`src/rtl/spram_ctl.sv`:
```
// -----------------------------------------------------------------------------
// spram_ctl
//
// This module is the request/response front end for a single-port RAM wrapper.
// The RAM has a 1-cycle read latency and uses en/wnr/addr/wdata/rdata strobes.
//
// Request side:
//   - A valid/ready request channel is turned into RAM strobes.
//   - Reads are handled separately from writes (see response side).
//
// Response side:
//   - Read data comes back through a 3-entry buffered valid/ready channel.
//   - A consumer can stall without losing RAM output.
//   - Writes produce no response.
//
// Clear sweep (CLR=1):
//   - After reset, the controller writes CLR_VAL to every RAM word.
//   - This takes 2**A cycles, one word per cycle.
//   - No requests are accepted until the sweep finishes.
//
// Ports
//   clk, rst        clock; asynchronous active-high reset
//   req_vld/rdy     request handshake (transfer on req_vld & req_rdy)
//   req_wnr         1 = write, 0 = read
//   req_addr        word address (A bits)
//   req_wdata       write data (D bits)
//   resp_vld/rdy    read-response handshake
//   resp_rdata      read data (head of the response FIFO)
//   ram_en/wnr      RAM enable / write-not-read
//   ram_addr        RAM address
//   ram_wdata       RAM write data
//   ram_rdata       RAM read data, valid the cycle after a read strobe
//   init_done       high once the controller is accepting traffic
// -----------------------------------------------------------------------------
module spram_ctl #(
  parameter int             A       = 6,
  parameter int             D       = 32,
  parameter bit             CLR     = 1'b1,
  parameter logic [D-1:0]   CLR_VAL = '0
) (
  input  logic         clk,
  input  logic         rst,
  input  logic         req_vld,
  output logic         req_rdy,
  input  logic         req_wnr,
  input  logic [A-1:0] req_addr,
  input  logic [D-1:0] req_wdata,
  output logic         resp_vld,
  input  logic         resp_rdy,
  output logic [D-1:0] resp_rdata,
  output logic         ram_en,
  output logic         ram_wnr,
  output logic [A-1:0] ram_addr,
  output logic [D-1:0] ram_wdata,
  input  logic [D-1:0] ram_rdata,
  output logic         init_done
);

  typedef enum logic {
    ST_CLR = 1'b0,   // sweeping CLR_VAL through the RAM
    ST_RUN = 1'b1    // serving client requests
  } state_t;

  localparam int          FIFO_DEPTH = 3;
  localparam logic [1:0]  OUT_MAX    = 2'd3;
  localparam logic [1:0]  PTR_LAST   = 2'(FIFO_DEPTH - 1);

  // ---------------------------------------------------------------------------
  // State
  // ---------------------------------------------------------------------------
  state_t         state;
  logic [A-1:0]   clr_ptr;

  // A read strobed into the RAM last cycle; its data is on ram_rdata now.
  logic           rd_pend;

  // Reads accepted but not yet popped by the consumer. This count covers both
  // the RAM pipeline stage and the FIFO contents. Capping it at 3 is what
  // keeps the FIFO from ever overflowing.
  logic [1:0]     out_cnt;

  logic [D-1:0]   fifo_mem [FIFO_DEPTH];
  logic [1:0]     wr_ptr;
  logic [1:0]     rd_ptr;
  logic [1:0]     fifo_cnt;

  // ---------------------------------------------------------------------------
  // Handshake decode
  // ---------------------------------------------------------------------------
  logic accept;
  logic rd_accept;
  logic push;
  logic pop;

  // req_rdy depends only on registers.
  // There is therefore no combinational path from resp_rdy to req_rdy.
  // A pop frees a slot the cycle after it happens.
  assign req_rdy   = init_done & (out_cnt != OUT_MAX);
  assign accept    = req_vld & req_rdy;
  assign rd_accept = accept & ~req_wnr;
  assign push      = rd_pend;
  assign resp_vld  = (fifo_cnt != 2'd0);
  assign pop       = resp_vld & resp_rdy;
  assign resp_rdata = fifo_mem[rd_ptr];

  // ---------------------------------------------------------------------------
  // RAM strobe mux
  // ---------------------------------------------------------------------------
  // NOTE: every output of a combinational block gets a default first, so no
  // path can leave it unassigned and infer a latch.
  always_comb begin
    ram_en    = 1'b0;
    ram_wnr   = req_wnr;
    ram_addr  = req_addr;
    ram_wdata = req_wdata;
    if (state == ST_CLR) begin
      // The FSM sits in ST_CLR while rst is held, so the strobe is gated here.
      // The first sweep write then lands on the first edge after release.
      ram_en    = ~rst;
      ram_wnr   = 1'b1;
      ram_addr  = clr_ptr;
      ram_wdata = CLR_VAL;
    end else begin
      ram_en    = accept;
    end
  end

  // ---------------------------------------------------------------------------
  // Control FSM: clear sweep, then run
  // ---------------------------------------------------------------------------
  // NOTE: sequential state uses non-blocking assignments only, so every
  // register samples the pre-edge values regardless of statement order.
  always_ff @(posedge clk or posedge rst) begin
    if (rst) begin
      state     <= CLR ? ST_CLR : ST_RUN;
      clr_ptr   <= '0;
      init_done <= 1'b0;
    end else begin
      case (state)
        ST_CLR: begin
          clr_ptr <= clr_ptr + A'(1);
          if (&clr_ptr) begin
            state     <= ST_RUN;
            init_done <= 1'b1;
          end
        end
        ST_RUN: begin
          init_done <= 1'b1;
        end
        default: begin
          state <= ST_RUN;
        end
      endcase
    end
  end

  // ---------------------------------------------------------------------------
  // Read pipeline tracking and outstanding count
  // ---------------------------------------------------------------------------
  always_ff @(posedge clk or posedge rst) begin
    if (rst) begin
      rd_pend <= 1'b0;
      out_cnt <= 2'd0;
    end else begin
      rd_pend <= rd_accept;
      case ({rd_accept, pop})
        2'b10:   out_cnt <= out_cnt + 2'd1;
        2'b01:   out_cnt <= out_cnt - 2'd1;
        default: out_cnt <= out_cnt;
      endcase
    end
  end

  // ---------------------------------------------------------------------------
  // Response FIFO (circular, 3 entries, head drives resp_rdata)
  // ---------------------------------------------------------------------------
  // NOTE: the storage is reset along with the pointers. It is only three
  // words, and resetting it guarantees resp_rdata reads zero in reset
  // instead of stale or unknown data.
  always_ff @(posedge clk or posedge rst) begin
    if (rst) begin
      for (int i = 0; i < FIFO_DEPTH; i++) begin
        fifo_mem[i] <= '0;
      end
      wr_ptr   <= 2'd0;
      rd_ptr   <= 2'd0;
      fifo_cnt <= 2'd0;
    end else begin
      if (push) begin
        fifo_mem[wr_ptr] <= ram_rdata;
        wr_ptr           <= (wr_ptr == PTR_LAST) ? 2'd0 : wr_ptr + 2'd1;
      end
      if (pop) begin
        rd_ptr <= (rd_ptr == PTR_LAST) ? 2'd0 : rd_ptr + 2'd1;
      end
      case ({push, pop})
        2'b10:   fifo_cnt <= fifo_cnt + 2'd1;
        2'b01:   fifo_cnt <= fifo_cnt - 2'd1;
        default: fifo_cnt <= fifo_cnt;
      endcase
    end
  end

  // ---------------------------------------------------------------------------
  // Simulation checks
  // ---------------------------------------------------------------------------
  // The outstanding limit must make a push into a full FIFO impossible.
  a_no_overflow: assert property (@(posedge clk) disable iff (rst)
    !(push && !pop && fifo_cnt == 2'd3));

  // The outstanding count always equals pipeline stage plus FIFO occupancy.
  a_out_consistent: assert property (@(posedge clk) disable iff (rst)
    out_cnt == fifo_cnt + 2'(rd_pend));

endmodule

```
`config.mk`:
```
export PLATFORM = ihp-sg13g2
export DESIGN_NAME = spram_ctl
export DESIGN_NICKNAME = d
export VERILOG_FILES = /design/src/rtl/spram_ctl.sv
export SDC_FILE = /design/constraint.sdc
export NUM_CORES = 1
export LEC_CHECK = 0
export BUFFER_PORTS_ARGS = -buffer_cell sg13g2_buf_2
export CAP_MARGIN = 20
export CORE_UTILIZATION = 50
export CTS_CLUSTER_DIAMETER = 150
export DETAILED_ROUTE_END_ITERATION = 12
export GPL_ROUTABILITY_DRIVEN = 0
export GPL_TIMING_DRIVEN = 0
export MAX_ROUTING_LAYER = Metal4
export PLACE_DENSITY = 0.86
export SLEW_MARGIN = 20
export SYNTH_ARGS = -nofsm -noshare
export SYNTH_HDL_FRONTEND = slang
export SYNTH_SLANG_ARGS = --single-unit
```
`constraint.sdc`:
```
create_clock -name clk -period 6.8 [get_ports clk]
set_clock_uncertainty 0.15 [all_clocks]
set_input_delay 1.36 -clock clk [delete_from_list [all_inputs] [get_ports clk]]
set_output_delay 1.36 -clock clk [all_outputs]
set_load 0.01 [all_outputs]
```
* Yosys cells after proc, flatten, opt, wreduce, memory -nomap -nowiden
Cells that the tools add are included.
Widths: inputs -> output; s select.
** Storage, ports and cells
- Register bits :: 113
- Input bits :: 75
- Output and inout port bits :: 75
** Cells by class
- Add/sub/neg operators :: 7
- Order comparisons :: 3
- Eq/ne operators :: 8
- Muxes and demuxes :: 18
- Bitwise gates (word level) :: 9
- Reductions and logical operators :: 5
** Operator list (count)
- $mux 32 :: 4
- $bwmux 96 :: 1
- $bmux 32 s2 :: 1
- $demux 32 s2 :: 1
- $add 2x1->2 const B :: 4
- $eq 2x2->1 const B :: 4
- $pmux 2 s2 :: 2
- $add 6x1->6 const B :: 1
- $ge 3x3->1 const B :: 2
- $mux 6 :: 1
- $not 2->3 :: 2
- $reduce_and 6->1 :: 1
- $reduce_bool 2->1 :: 3
- $mux 1 :: 5
- $and 1x1->1 :: 4
- $eq 2x1->1 const B :: 2
- $mux 2 :: 2
- $sub 2x1->2 const B :: 2
- $lt 3x1->1 const B :: 1
- $not 1->1 :: 3
- $ne 2x1->1 const B :: 1
- $ne 2x2->1 const B :: 1
- $pmux 1 s2 :: 1
- $logic_and 1x1->1 :: 1

* Logic depth before layout (Yosys ltp)
Gate-level depths: netlist of run 1.
- Depth in word-level cells :: 6
- Depth in mapped cells :: 6
- Gate-level depth less buffers :: 4

* Worst setup path after synthesis of run 1
OpenSTA, ideal clock, no wires.
- Kind :: in2out
- Start :: in req_vld
- End :: out ram_en
- Arrival time :: 1532 ps
- Data required time :: 5290 ps
- Setup slack :: 3758 ps
- Stages :: 2
- Path through :: nand4_1 > o21ai_1
** Between the ends
- Cells in the longest elaborated chain, start to end :: 2
** RTL lines
- from (decl) :: line 43 : input logic req_vld,
- $and 1x1->1 :: line 99 : assign accept = req_vld & req_rdy;
- $mux 1 :: line 116 : if (state == ST_CLR) begin
- to (decl) :: line 51 : output logic ram_en,
No other way between the ends.

* Final worst setup path of run 1
Ends and elaborated chain as after synthesis.

==> impl_metrics.tcl, run 1 <==
set metrics [dict create \
    well_tap_count 0 \
    timing.final.crit_share_pct 47.2 \
    route.detailed.drc 0 \
    grt_use_metal2_pct 25.0 \
    ff2ff_setup_slack_ns 5.40 \
    die_y_um 176 \
    routed_wirelength_mm 22.0 \
    rr_worst_depth 7 \
    synth.yosys.warnings 1 \
    synth_top_cells_by_area "sg13g2_dfrbpq_1 56%, sg13g2_mux2_1 19%, sg13g2_nor2b_1 3.4%" \
    detail_route.iter0.violations 185 \
    post_synth_inst_count 468 \
    std_cell_rows 36 \
    cts.path.max_buffers 3 \
    tritoncts.num_buffers 49 \
    critical_path.reg2reg.startpoint "push$_DFF_PP0_" \
    tritoncts_clock_tree "built" \
    slowest_delay_ns 0.11 \
    chipWidth_um 176 \
    net-switching-power_uw 311 \
    post-synth-top-area-fraction_pct 55.9 \
    antenna_found_initial 0 \
    cts.sink_count 113 \
    required_ns 5.29 \
    sw_frac_of_total_pct 16.0 \
    critical_path.startpoint "req_vld" \
    grt_pass1_wl_mm 33.8 \
    sequential_element_share_of_the_synthesized_area_pct 55.9 \
    power.combinational.fraction_pct 2.1 \
    synthToLayoutAreaGrowth_pct 33.1 \
    peakVddDrop_mv 3.22 \
    ys_ff_latch 113 \
    final_hold_viol_count 0 \
    ctsRootBufferMaster "sg13g2_buf_8" \
    max_cap_violations 0 \
    worstPathArrival_ns 1.70 \
    max_freq_mhz 311 \
    gr-usage-metal4_pct 0.220 \
    synthDistinctLibCells 25 \
    pwr-share-seq_pct 47.0 \
    mappedNetlistNets 543 \
    fanout_violations 1 \
    critPathCaptureType "primary output" \
    via_per_inst 5.92 \
    largest_net_degree_at_the_start_of_global_routing 17 \
    cts-hold-fix-buffers 0 \
    via_count_of_the_first_global_routing_pass 4728 \
    floorplan.core_area_sq_um 19100 \
    die-area_sq_um 30900 \
    result_of_the_run "complete, but fails checks" \
    worst-slew-pin-transition_ns 0.288 \
    timing.setup.tns_ns 0 \
    ios 150 \
    power.static_leakage_nw 505 \
    failed_checks "fanout limit" \
    post-cts-setup-buffer-count 0 \
    internal_power_mw 1.63 \
    setup_viol 0 \
    power_per_cell_area_nw_per_um2 147 \
    postSynthAreaPerCell_sq_um 21.2 \
    post_route_cells_drive_above_1_share_pct 31.5 \
    wl_per_cell_um 30.2 \
    global_route.peak_usage_layer "Metal2" \
    setup.worst_path.start_class "input pin" \
    globalRouteOverflowTotal 0 \
    n_antenna_cell 0 \
    vias 4312 \
    drv_slew 0 \
    crit_reg_reg_endpoint "fifo_mem[82]$_DFFE_PP0P_" \
    groute.layer.metal3.usage_pct 14.8 \
    initial_core_util_pct 51.9 \
    power.clock.fraction_pct 51.0 \
    critical_path_class "input pin to primary output" \
    area_leader_netlist "sg13g2_dfrbpq_1" \
    global_route_usage_sum_pct 13.5 \
    cts_resized 0 \
    drt_pre_antenna_iters 4 \
    final_antenna_net_count 0 \
    mappedNetlistArea_sq_um 9910 \
    cp_common_cell "sg13g2_buf_2" \
    crit_path_max_fanout 2 \
    fin_crit_ns 3.21 \
    slew_hr_pct 88.5 \
    worstSetupEndpoint "ram_en" \
    timing.hold.worst.class "flop to flop" \
    clk_transition_reported_paths_ns 0.02 \
    clock_network_latency_to_the_later_pin_of_the_worst_skew_pair_ns 0.36 \
    nets 790 \
    timing.critical_path.cells "buf_2, nand4_1, o21ai_1, buf_2" \
    post_detail_place_hpwl_mm 16.2 \
    critPathSlowestCell "sg13g2_nand4_1" \
    grt_setup_unrepaired "no" \
    holdWs_ns 0.129 \
    cts_max_level 5 \
    io_buffer_count 149 \
]
[metal layers]
layer / share of wire [%] / vias to the layer above / wire [um]
Metal5: 0 / - / 0
Metal3: 43 / 91 / 9530
Metal4: 2.9 / 0 / 633
Metal1: - / 2187 / -
Metal2: 54 / 2034 / 11800
[cell type report]
class | count | area (sq um)
clock inverter | 15 | 81.6
timing repair buffer | 196 | 1690
inverter | 3 | 16.3
fill | 784 | 5890
sequential | 113 | 5540
buffer | 37 | 544
multi-input combinational | 315 | 3810
clock buffer | 49 | 1500
[per-stage QoR]
stage	cell area [sq um]	setup WS (ns)	util (%)	power, mW	std cells
2_1_floorplan	9910	3.14	-	0.934	468
3_3_place_gp	11300	2.51	59.0	0.956	617
3_5_place_dp	11600	3.59	60.8	0.956	663
4_1_cts	13200	3.59	69.1	1.94	727
5_1_grt	13200	3.51	69.1	1.98	728
6_report	13200	3.59	69.1	1.94	728
[worst min-delay path by stage]
stage                      startpoint  slack [ns]                      to  cells past startpoint
2_1_floorplan  clr_ptr[0]$_DFFE_PP0N_        0.11  clr_ptr[0]$_DFFE_PP0N_                      1
3_3_place_gp   clr_ptr[0]$_DFFE_PP0N_        0.12  clr_ptr[0]$_DFFE_PP0N_                      1
3_5_place_dp   clr_ptr[0]$_DFFE_PP0N_        0.13  clr_ptr[0]$_DFFE_PP0N_                      1
4_1_cts        clr_ptr[0]$_DFFE_PP0N_        0.13  clr_ptr[0]$_DFFE_PP0N_                      1
5_1_grt        clr_ptr[0]$_DFFE_PP0N_        0.14  clr_ptr[0]$_DFFE_PP0N_                      1
6_report       clr_ptr[0]$_DFFE_PP0N_        0.13  clr_ptr[0]$_DFFE_PP0N_                      1
[critical path, delay by kind of cell]
kind	cells	cell delay, ns
AOI/OAI and AO/OA	1	0.07
buffers and inverters	2	0.17
and+or+nand+nor	1	0.11
[state kept, by name, indices dropped and copies added (netlist names)]
name	cells
state	1
wr_ptr	2
out_cnt	2
init_done	1
fifo_cnt	2
push	1
clr_ptr	6
rd_ptr	2
fifo_mem	96
[layout by cell type (no fill, tap or decap)]
cell type	n
sg13g2_or2_1	2
sg13g2_nor2b_2	2
sg13g2_buf_8	38
sg13g2_xnor2_1	5
sg13g2_buf_16	19
sg13g2_nand2b_1	5
sg13g2_nand3b_1	2
sg13g2_o21ai_1	37
sg13g2_nor2_2	1
sg13g2_dfrbpq_1	113
sg13g2_a21oi_1	33
sg13g2_nand3_1	2
sg13g2_nor2b_1	37
sg13g2_inv_1	18
sg13g2_nor2_1	5
sg13g2_nor3_1	1
sg13g2_nand4_1	3
sg13g2_nand2_1	35
sg13g2_xor2_1	4
sg13g2_buf_4	8
sg13g2_buf_1	56
sg13g2_mux2_1	104
sg13g2_and2_1	34
sg13g2_buf_2	161
sg13g2_a21o_1	3
[cell usage after synthesis]
cell type	number
sg13g2_buf_2	12
sg13g2_o21ai_1	37
sg13g2_buf_1	9
sg13g2_nand3b_1	2
sg13g2_nand3_1	2
sg13g2_xnor2_1	5
sg13g2_nor2_2	1
sg13g2_buf_16	3
sg13g2_buf_8	5
sg13g2_dfrbpq_1	113
sg13g2_xor2_1	4
sg13g2_nand2b_1	5
sg13g2_nor2_1	5
sg13g2_and2_1	34
sg13g2_inv_1	3
sg13g2_or2_1	2
sg13g2_mux2_1	104
sg13g2_nor2b_2	2
sg13g2_nand2_1	35
sg13g2_a21o_1	3
sg13g2_a21oi_1	33
sg13g2_nand4_1	3
sg13g2_nor3_1	1
sg13g2_buf_4	8
sg13g2_nor2b_1	37
[power groups by stage]
stage / sequential [mW] / clock, mW / combinational [mW]
final: 0.910 / 0.988 / 0.0402
after global routing: 0.911 / 1.02 / 0.0437
after CTS: 0.910 / 0.987 / 0.0401
after detailed placement: 0.916 / 0 / 0.0394
after global placement: 0.921 / 0 / 0.0343
after floorplan: 0.918 / 0 / 0.0158
[kinds of logic (layout without fill, tap and decap cells)]
group           after synthesis  after routing  synth area share [%]
mux                         104            104                  19.0
xor+xnor                      9              9                  1.32
simple gates                129            129                  11.3
buf+inv                      40            300                  5.66
flops                       113            113                  55.9
compound gates               73             73                  6.79
Note: power is estimated with default switching activity, not from simulation.
==> inputs of run 2 (changes only) <==
Settings changed: CORE_UTILIZATION 50 to 49, PLACE_DENSITY 0.86 to 0.88.
Clock period 6.8 ns to 2.6 ns, I/O delays scaled along.
==> impl_metrics.tcl, run 2 (synthesized netlist as in run 1, its figures left out) <==
set metrics [dict create \
    result_of_the_run "complete, but fails checks" \
    failed_checks "fanout limit" \
    die_y_um 177 \
    critPathCaptureType "primary output" \
    holdWs_ns 0.147 \
    max_freq_mhz 438 \
    slowest_delay_ns 0.20 \
    setup.worst_path.start_class "flop" \
    crit_reg_reg_endpoint "fifo_mem[87]$_DFFE_PP0P_" \
    clock_network_latency_to_the_later_pin_of_the_worst_skew_pair_ns 0.36 \
    cp.buffers_inverters 6 \
    mostFrequentLayoutCell "sg13g2_buf_2" \
    post_route_cells_drive_above_1_share_pct 31.6 \
    place_inst 661 \
    final_hold_viol_count 0 \
    required_ns 1.93 \
    clk_transition_reported_paths_ns 0.02 \
    tritoncts.num_buffers 49 \
    timing.critical_path.depth 8 \
    final_cells 728 \
    largest_register "fifo_mem" \
    post-layout-total-power_mw 5.05 \
    utilization_pct 66.6 \
    timing.final.crit_share_pct 87.8 \
    internal_power_mw 4.26 \
    drt_pre_antenna_iters 4 \
    critPathTopFamily "buffers and inverters" \
    final_antenna_net_count 0 \
    io_buffer_count 149 \
    cts.sink_count 113 \
    sw_frac_of_total_pct 15.7 \
    fin_crit_ns 2.28 \
    cts_resized 0 \
    global_route_usage_sum_pct 13.4 \
    power.static_leakage_nw 544 \
    ff2ff_setup_slack_ns 1.18 \
    worst-slew-pin-transition_ns 0.289 \
    crit_path_max_fanout 8 \
    n_antenna_cell 0 \
    wl_per_cell_um 30.7 \
    cts_max_level 5 \
    routed.top_layer "Metal4" \
    nets 790 \
    via_count_of_the_first_global_routing_pass 4697 \
    largest_register_ff_count 96 \
    chipWidth_um 177 \
    pwr-share-seq_pct 47.1 \
    metal4_length_um 357 \
    wirelength_metal2_mm 12.0 \
    cp_common_cell "sg13g2_buf_2" \
    via_per_inst 5.97 \
    floorplan.core_area_sq_um 19800 \
    largest_net_degree_at_the_start_of_global_routing 17 \
    setup_viol 0 \
    std_cell_rows 37 \
    slew_hr_pct 88.5 \
    grt_pass1_wl_mm 34.0 \
    die-area_sq_um 31400 \
    timing.critical_path.cells "buf_2, buf_4, buf_1, buf_2, buf_1, a21oi_1, o21ai_1, buf_2" \
    post-cts-setup-buffer-count 0 \
    cts-hold-fix-buffers 0 \
    cts.path.max_buffers 3 \
    route.detailed.drc 0 \
    critical_path.startpoint "rd_ptr[1]$_DFFE_PP0P_" \
    drv_slew 0 \
    globalRouteOverflowTotal 0 \
    initial_core_util_pct 50.0 \
    detail_route.iter0.violations 297 \
    critical_path_class "flop to primary output" \
    ctsRootBufferMaster "sg13g2_buf_8" \
    worstPathArrival_ns 1.61 \
    worstSetupEndpoint "resp_rdata[23]" \
    synthToLayoutAreaGrowth_pct 33.1 \
    most-common-layout-cells "161 x sg13g2_buf_2, 113 x sg13g2_dfrbpq_1, 104 x sg13g2_mux2_1, 56 x sg13g2_buf_1, 38 x sg13g2_buf_8" \
    power.combinational.fraction_pct 2.1 \
    ios 150 \
    grt_setup_unrepaired "no" \
    power.clock.fraction_pct 50.8 \
    power_per_cell_area_nw_per_um2 383 \
    timing.setup.tns_ns 0 \
    timing.hold.worst.class "flop to flop" \
    critical_path.reg2reg.startpoint "push$_DFF_PP0_" \
    well_tap_count 0 \
    antenna_found_initial 0 \
    max_cap_violations 0 \
    post_detail_place_hpwl_mm 16.7 \
    net-switching-power_uw 794 \
    peakVddDrop_mv 5.29 \
    largest_registers "fifo_mem x96, clr_ptr x6" \
    critPathSlowestCell "sg13g2_buf_1" \
    fanout_violations 1 \
    rr_worst_depth 7 \
    routed_wirelength_mm 22.3 \
    tritoncts_clock_tree "built" \
    vias 4348 \
    detailroute.wirelength.metal3_mm 9.93 \
]
==> run 2: how the worst min path moves through the flow <==
| stage | from | endpoint | cells after the start |
|---|---|---|---|
| finish | clr_ptr[0]$_DFFE_PP0N_ | clr_ptr[0]$_DFFE_PP0N_ | 1 |
| global route | clr_ptr[0]$_DFFE_PP0N_ | clr_ptr[0]$_DFFE_PP0N_ | 1 |
| CTS | clr_ptr[0]$_DFFE_PP0N_ | clr_ptr[0]$_DFFE_PP0N_ | 1 |
| detailed placement | clr_ptr[0]$_DFFE_PP0N_ | clr_ptr[0]$_DFFE_PP0N_ | 1 |
| global placement | clr_ptr[0]$_DFFE_PP0N_ | clr_ptr[0]$_DFFE_PP0N_ | 1 |
| floorplan | clr_ptr[0]$_DFFE_PP0N_ | clr_ptr[0]$_DFFE_PP0N_ | 1 |
==> run 2: metal layers <==
layer   GRT usage (%)  vias to the layer above
Metal5              -                        -
Metal2           23.9                     2077
Metal4              0                        0
Metal1              -                     2201
Metal3           15.5                       70
==> run 2: cell type report <==
cell class	instances	area, sq um
multi-input cells	315	3810
clock inverters	15	81.6
repair buffers	196	1690
plain buffers	37	544
flip-flops and latches	113	5540
inverters	3	18.1
clock buffers	49	1500
fillers	861	6620
==> run 2: through the flow <==
stage	setup slack (ns)	area, sq um
final	0.318	13200
after global routing	0.206	13200
after CTS	0.319	13200
after detailed placement	0.707	11600
after global placement	0.344	11300
after floorplan	0.732	9910
==> run 2: power groups by stage <==
stage | logic (mW) | registers, mW | clock network, mW
finish | 0.105 | 2.38 | 2.56
global route | 0.114 | 2.38 | 2.69
CTS | 0.105 | 2.38 | 2.58
detailed placement | 0.104 | 2.40 | 0
global placement | 0.0899 | 2.40 | 0
floorplan | 0.0412 | 2.39 | 0
==> inputs of run 3 (changes only) <==
Settings changed: CORE_ASPECT_RATIO set to 1.5.
==> impl_metrics.tcl, run 3 (synthesized netlist as in run 1, its figures left out) <==
set metrics [dict create \
    drv_slew 0 \
    failed_checks "fanout limit" \
    groute.layer.metal3.usage_pct 14.1 \
    worstPathArrival_ns 1.68 \
    wirelength_metal2_mm 12.9 \
    vias 4379 \
    critical_path_class "flop to primary output" \
    timing.critical_path.depth 8 \
    detailroute.wirelength.metal3_mm 9.08 \
    power_per_cell_area_nw_per_um2 383 \
    post_detail_place_hpwl_mm 16.8 \
    max_freq_mhz 425 \
    worstSetupEndpoint "resp_rdata[25]" \
    via_per_inst 6.02 \
    metal4_length_um 653 \
    std_cell_rows 45 \
    grt_setup_unrepaired "no" \
    final.setup.worst_slack_ns 0.247 \
    cts.path.max_buffers 3 \
    slew_hr_pct 88.2 \
    tritoncts.num_buffers 49 \
    cts_max_level 5 \
    nets 790 \
    peakVddDrop_mv 5.21 \
    crit_reg_reg_endpoint "rd_ptr[0]$_DFFE_PP0P_" \
    initial_core_util_pct 50.3 \
    routed_wirelength_mm 22.6 \
    ios 150 \
    via_count_of_the_first_global_routing_pass 4679 \
    drt_pre_antenna_iters 4 \
    slowest_delay_ns 0.20 \
    post_place_setup_slack_ns 0.640 \
    crit_path_max_fanout 8 \
    synthToLayoutAreaGrowth_pct 33.1 \
    place_inst 662 \
    clk_transition_reported_paths_ns 0.02 \
    result_of_the_run "complete, but fails checks" \
    critPathCaptureType "primary output" \
    required_ns 1.93 \
    rr_worst_depth 7 \
    post-layout-total-power_mw 5.05 \
    global_route_usage_sum_pct 13.2 \
    power.static_leakage_nw 529 \
    post-cts-setup-buffer-count 0 \
    critPathSlowestCell "sg13g2_buf_1" \
    tritoncts_clock_tree "built" \
    gr-usage-metal4_pct 0.0964 \
    cts-hold-fix-buffers 0 \
    fanout_violations 1 \
    critical_path.startpoint "rd_ptr[1]$_DFFE_PP0P_" \
    well_tap_count 0 \
    largest_registers "fifo_mem x96, clr_ptr x6" \
    grt_pass1_wl_mm 34.3 \
    die-area_sq_um 31600 \
    final_hold_viol_count 0 \
    largest_register "fifo_mem" \
    cts_resized 0 \
    clock_network_latency_to_the_later_pin_of_the_worst_skew_pair_ns 0.36 \
    worst-slew-pin-transition_ns 0.295 \
    io_buffer_count 149 \
    critPathTopFamily "buffers and inverters" \
    timing.setup.tns_ns 0 \
    timing.critical_path.cells "buf_2, buf_4, buf_1, buf_2, buf_1, a21oi_1, o21ai_1, buf_2" \
    timing.hold.worst.class "flop to flop" \
    globalRouteOverflowTotal 0 \
    die_y_um 209 \
    largest_net_degree_at_the_start_of_global_routing 17 \
    chipWidth_um 151 \
    n_antenna_cell 0 \
    post_route_cells_drive_above_1_share_pct 31.6 \
    timing.final.crit_share_pct 90.5 \
    cts.sink_count 113 \
    largest_register_ff_count 96 \
    floorplan.core_area_sq_um 19700 \
    most-common-layout-cells "161 x sg13g2_buf_2, 113 x sg13g2_dfrbpq_1, 104 x sg13g2_mux2_1, 56 x sg13g2_buf_1, 38 x sg13g2_buf_8" \
    utilization_pct 67.0 \
    setup.worst_path.start_class "flop" \
    final_antenna_net_count 0 \
    wl_per_cell_um 31.1 \
    route.detailed.drc 0 \
    detail_route.iter0.violations 267 \
    setup_viol 0 \
    critical_path.reg2reg.startpoint "rd_ptr[1]$_DFFE_PP0P_" \
    mostFrequentLayoutCell "sg13g2_buf_2" \
    critical_hold_path_startpoint "clr_ptr[0]$_DFFE_PP0N_" \
    cp.buffers_inverters 6 \
    final_cells 728 \
    ff2ff_setup_slack_ns 1.16 \
    global_route.peak_usage_layer "Metal2" \
    cp_common_cell "sg13g2_buf_2" \
    ctsRootBufferMaster "sg13g2_buf_8" \
    grt_use_metal2_pct 25.3 \
    antenna_found_initial 0 \
    max_cap_violations 0 \
    fin_crit_ns 2.35 \
]
## run 3: cell counts in the layout (fill, tap and decap cells not counted)
Identical to the previous run, type by type.
## run 3: power by group
part	total, mW	switching (mW)	internal (mW)
clock network	2.56	0.722	1.84
logic	0.106	0.0511	0.0551
registers	2.38	0.0175	2.36
total	5.05	0.791	4.26
## run 3: worst min-delay path by stage
stage	end	slack (ns)	cells after the start
floorplan	clr_ptr[0]$_DFFE_PP0N_	0.11	1
global placement	clr_ptr[0]$_DFFE_PP0N_	0.12	1
detailed placement	clr_ptr[0]$_DFFE_PP0N_	0.14	1
CTS	clr_ptr[0]$_DFFE_PP0N_	0.14	1
global route	clr_ptr[5]$_DFFE_PP0N_	0.17	1
finish	clr_ptr[0]$_DFFE_PP0N_	0.14	1
## run 3: final cells by class
class                      count  area (sq um)
multi-input combinational    315          3810
clock inverter                15          81.6
fill                         879          6490
sequential                   113          5540
inverter                       3          18.1
timing repair buffer         196          1690
buffer                        37           544
clock buffer                  49          1500
## run 3: per-stage QoR
stage,cell area [sq um],hold WS [ns]
2_1_floorplan,9910,0.110
3_3_place_gp,11300,0.121
3_5_place_dp,11600,0.135
4_1_cts,13200,0.144
5_1_grt,13200,0.167
6_report,13200,0.144
## run 3: worst reg2reg max path: stages, from the launching register on
cell and delay [ns]:
sg13g2_dfrbpq_1 0.17, sg13g2_buf_2 0.11, sg13g2_buf_4 0.12, sg13g2_buf_1 0.19, sg13g2_buf_2 0.14, sg13g2_buf_1 0.21, sg13g2_nor2_1 0.10, sg13g2_mux2_1 0.13
## run 3: metal layers
| layer | part of all wire (%) | up-vias |
|---|---|---|
| Metal4 | 2.9 | 0 |
| Metal1 | - | 2203 |
| Metal3 | 40 | 102 |
| Metal2 | 57 | 2074 |
| Metal5 | 0 | - |
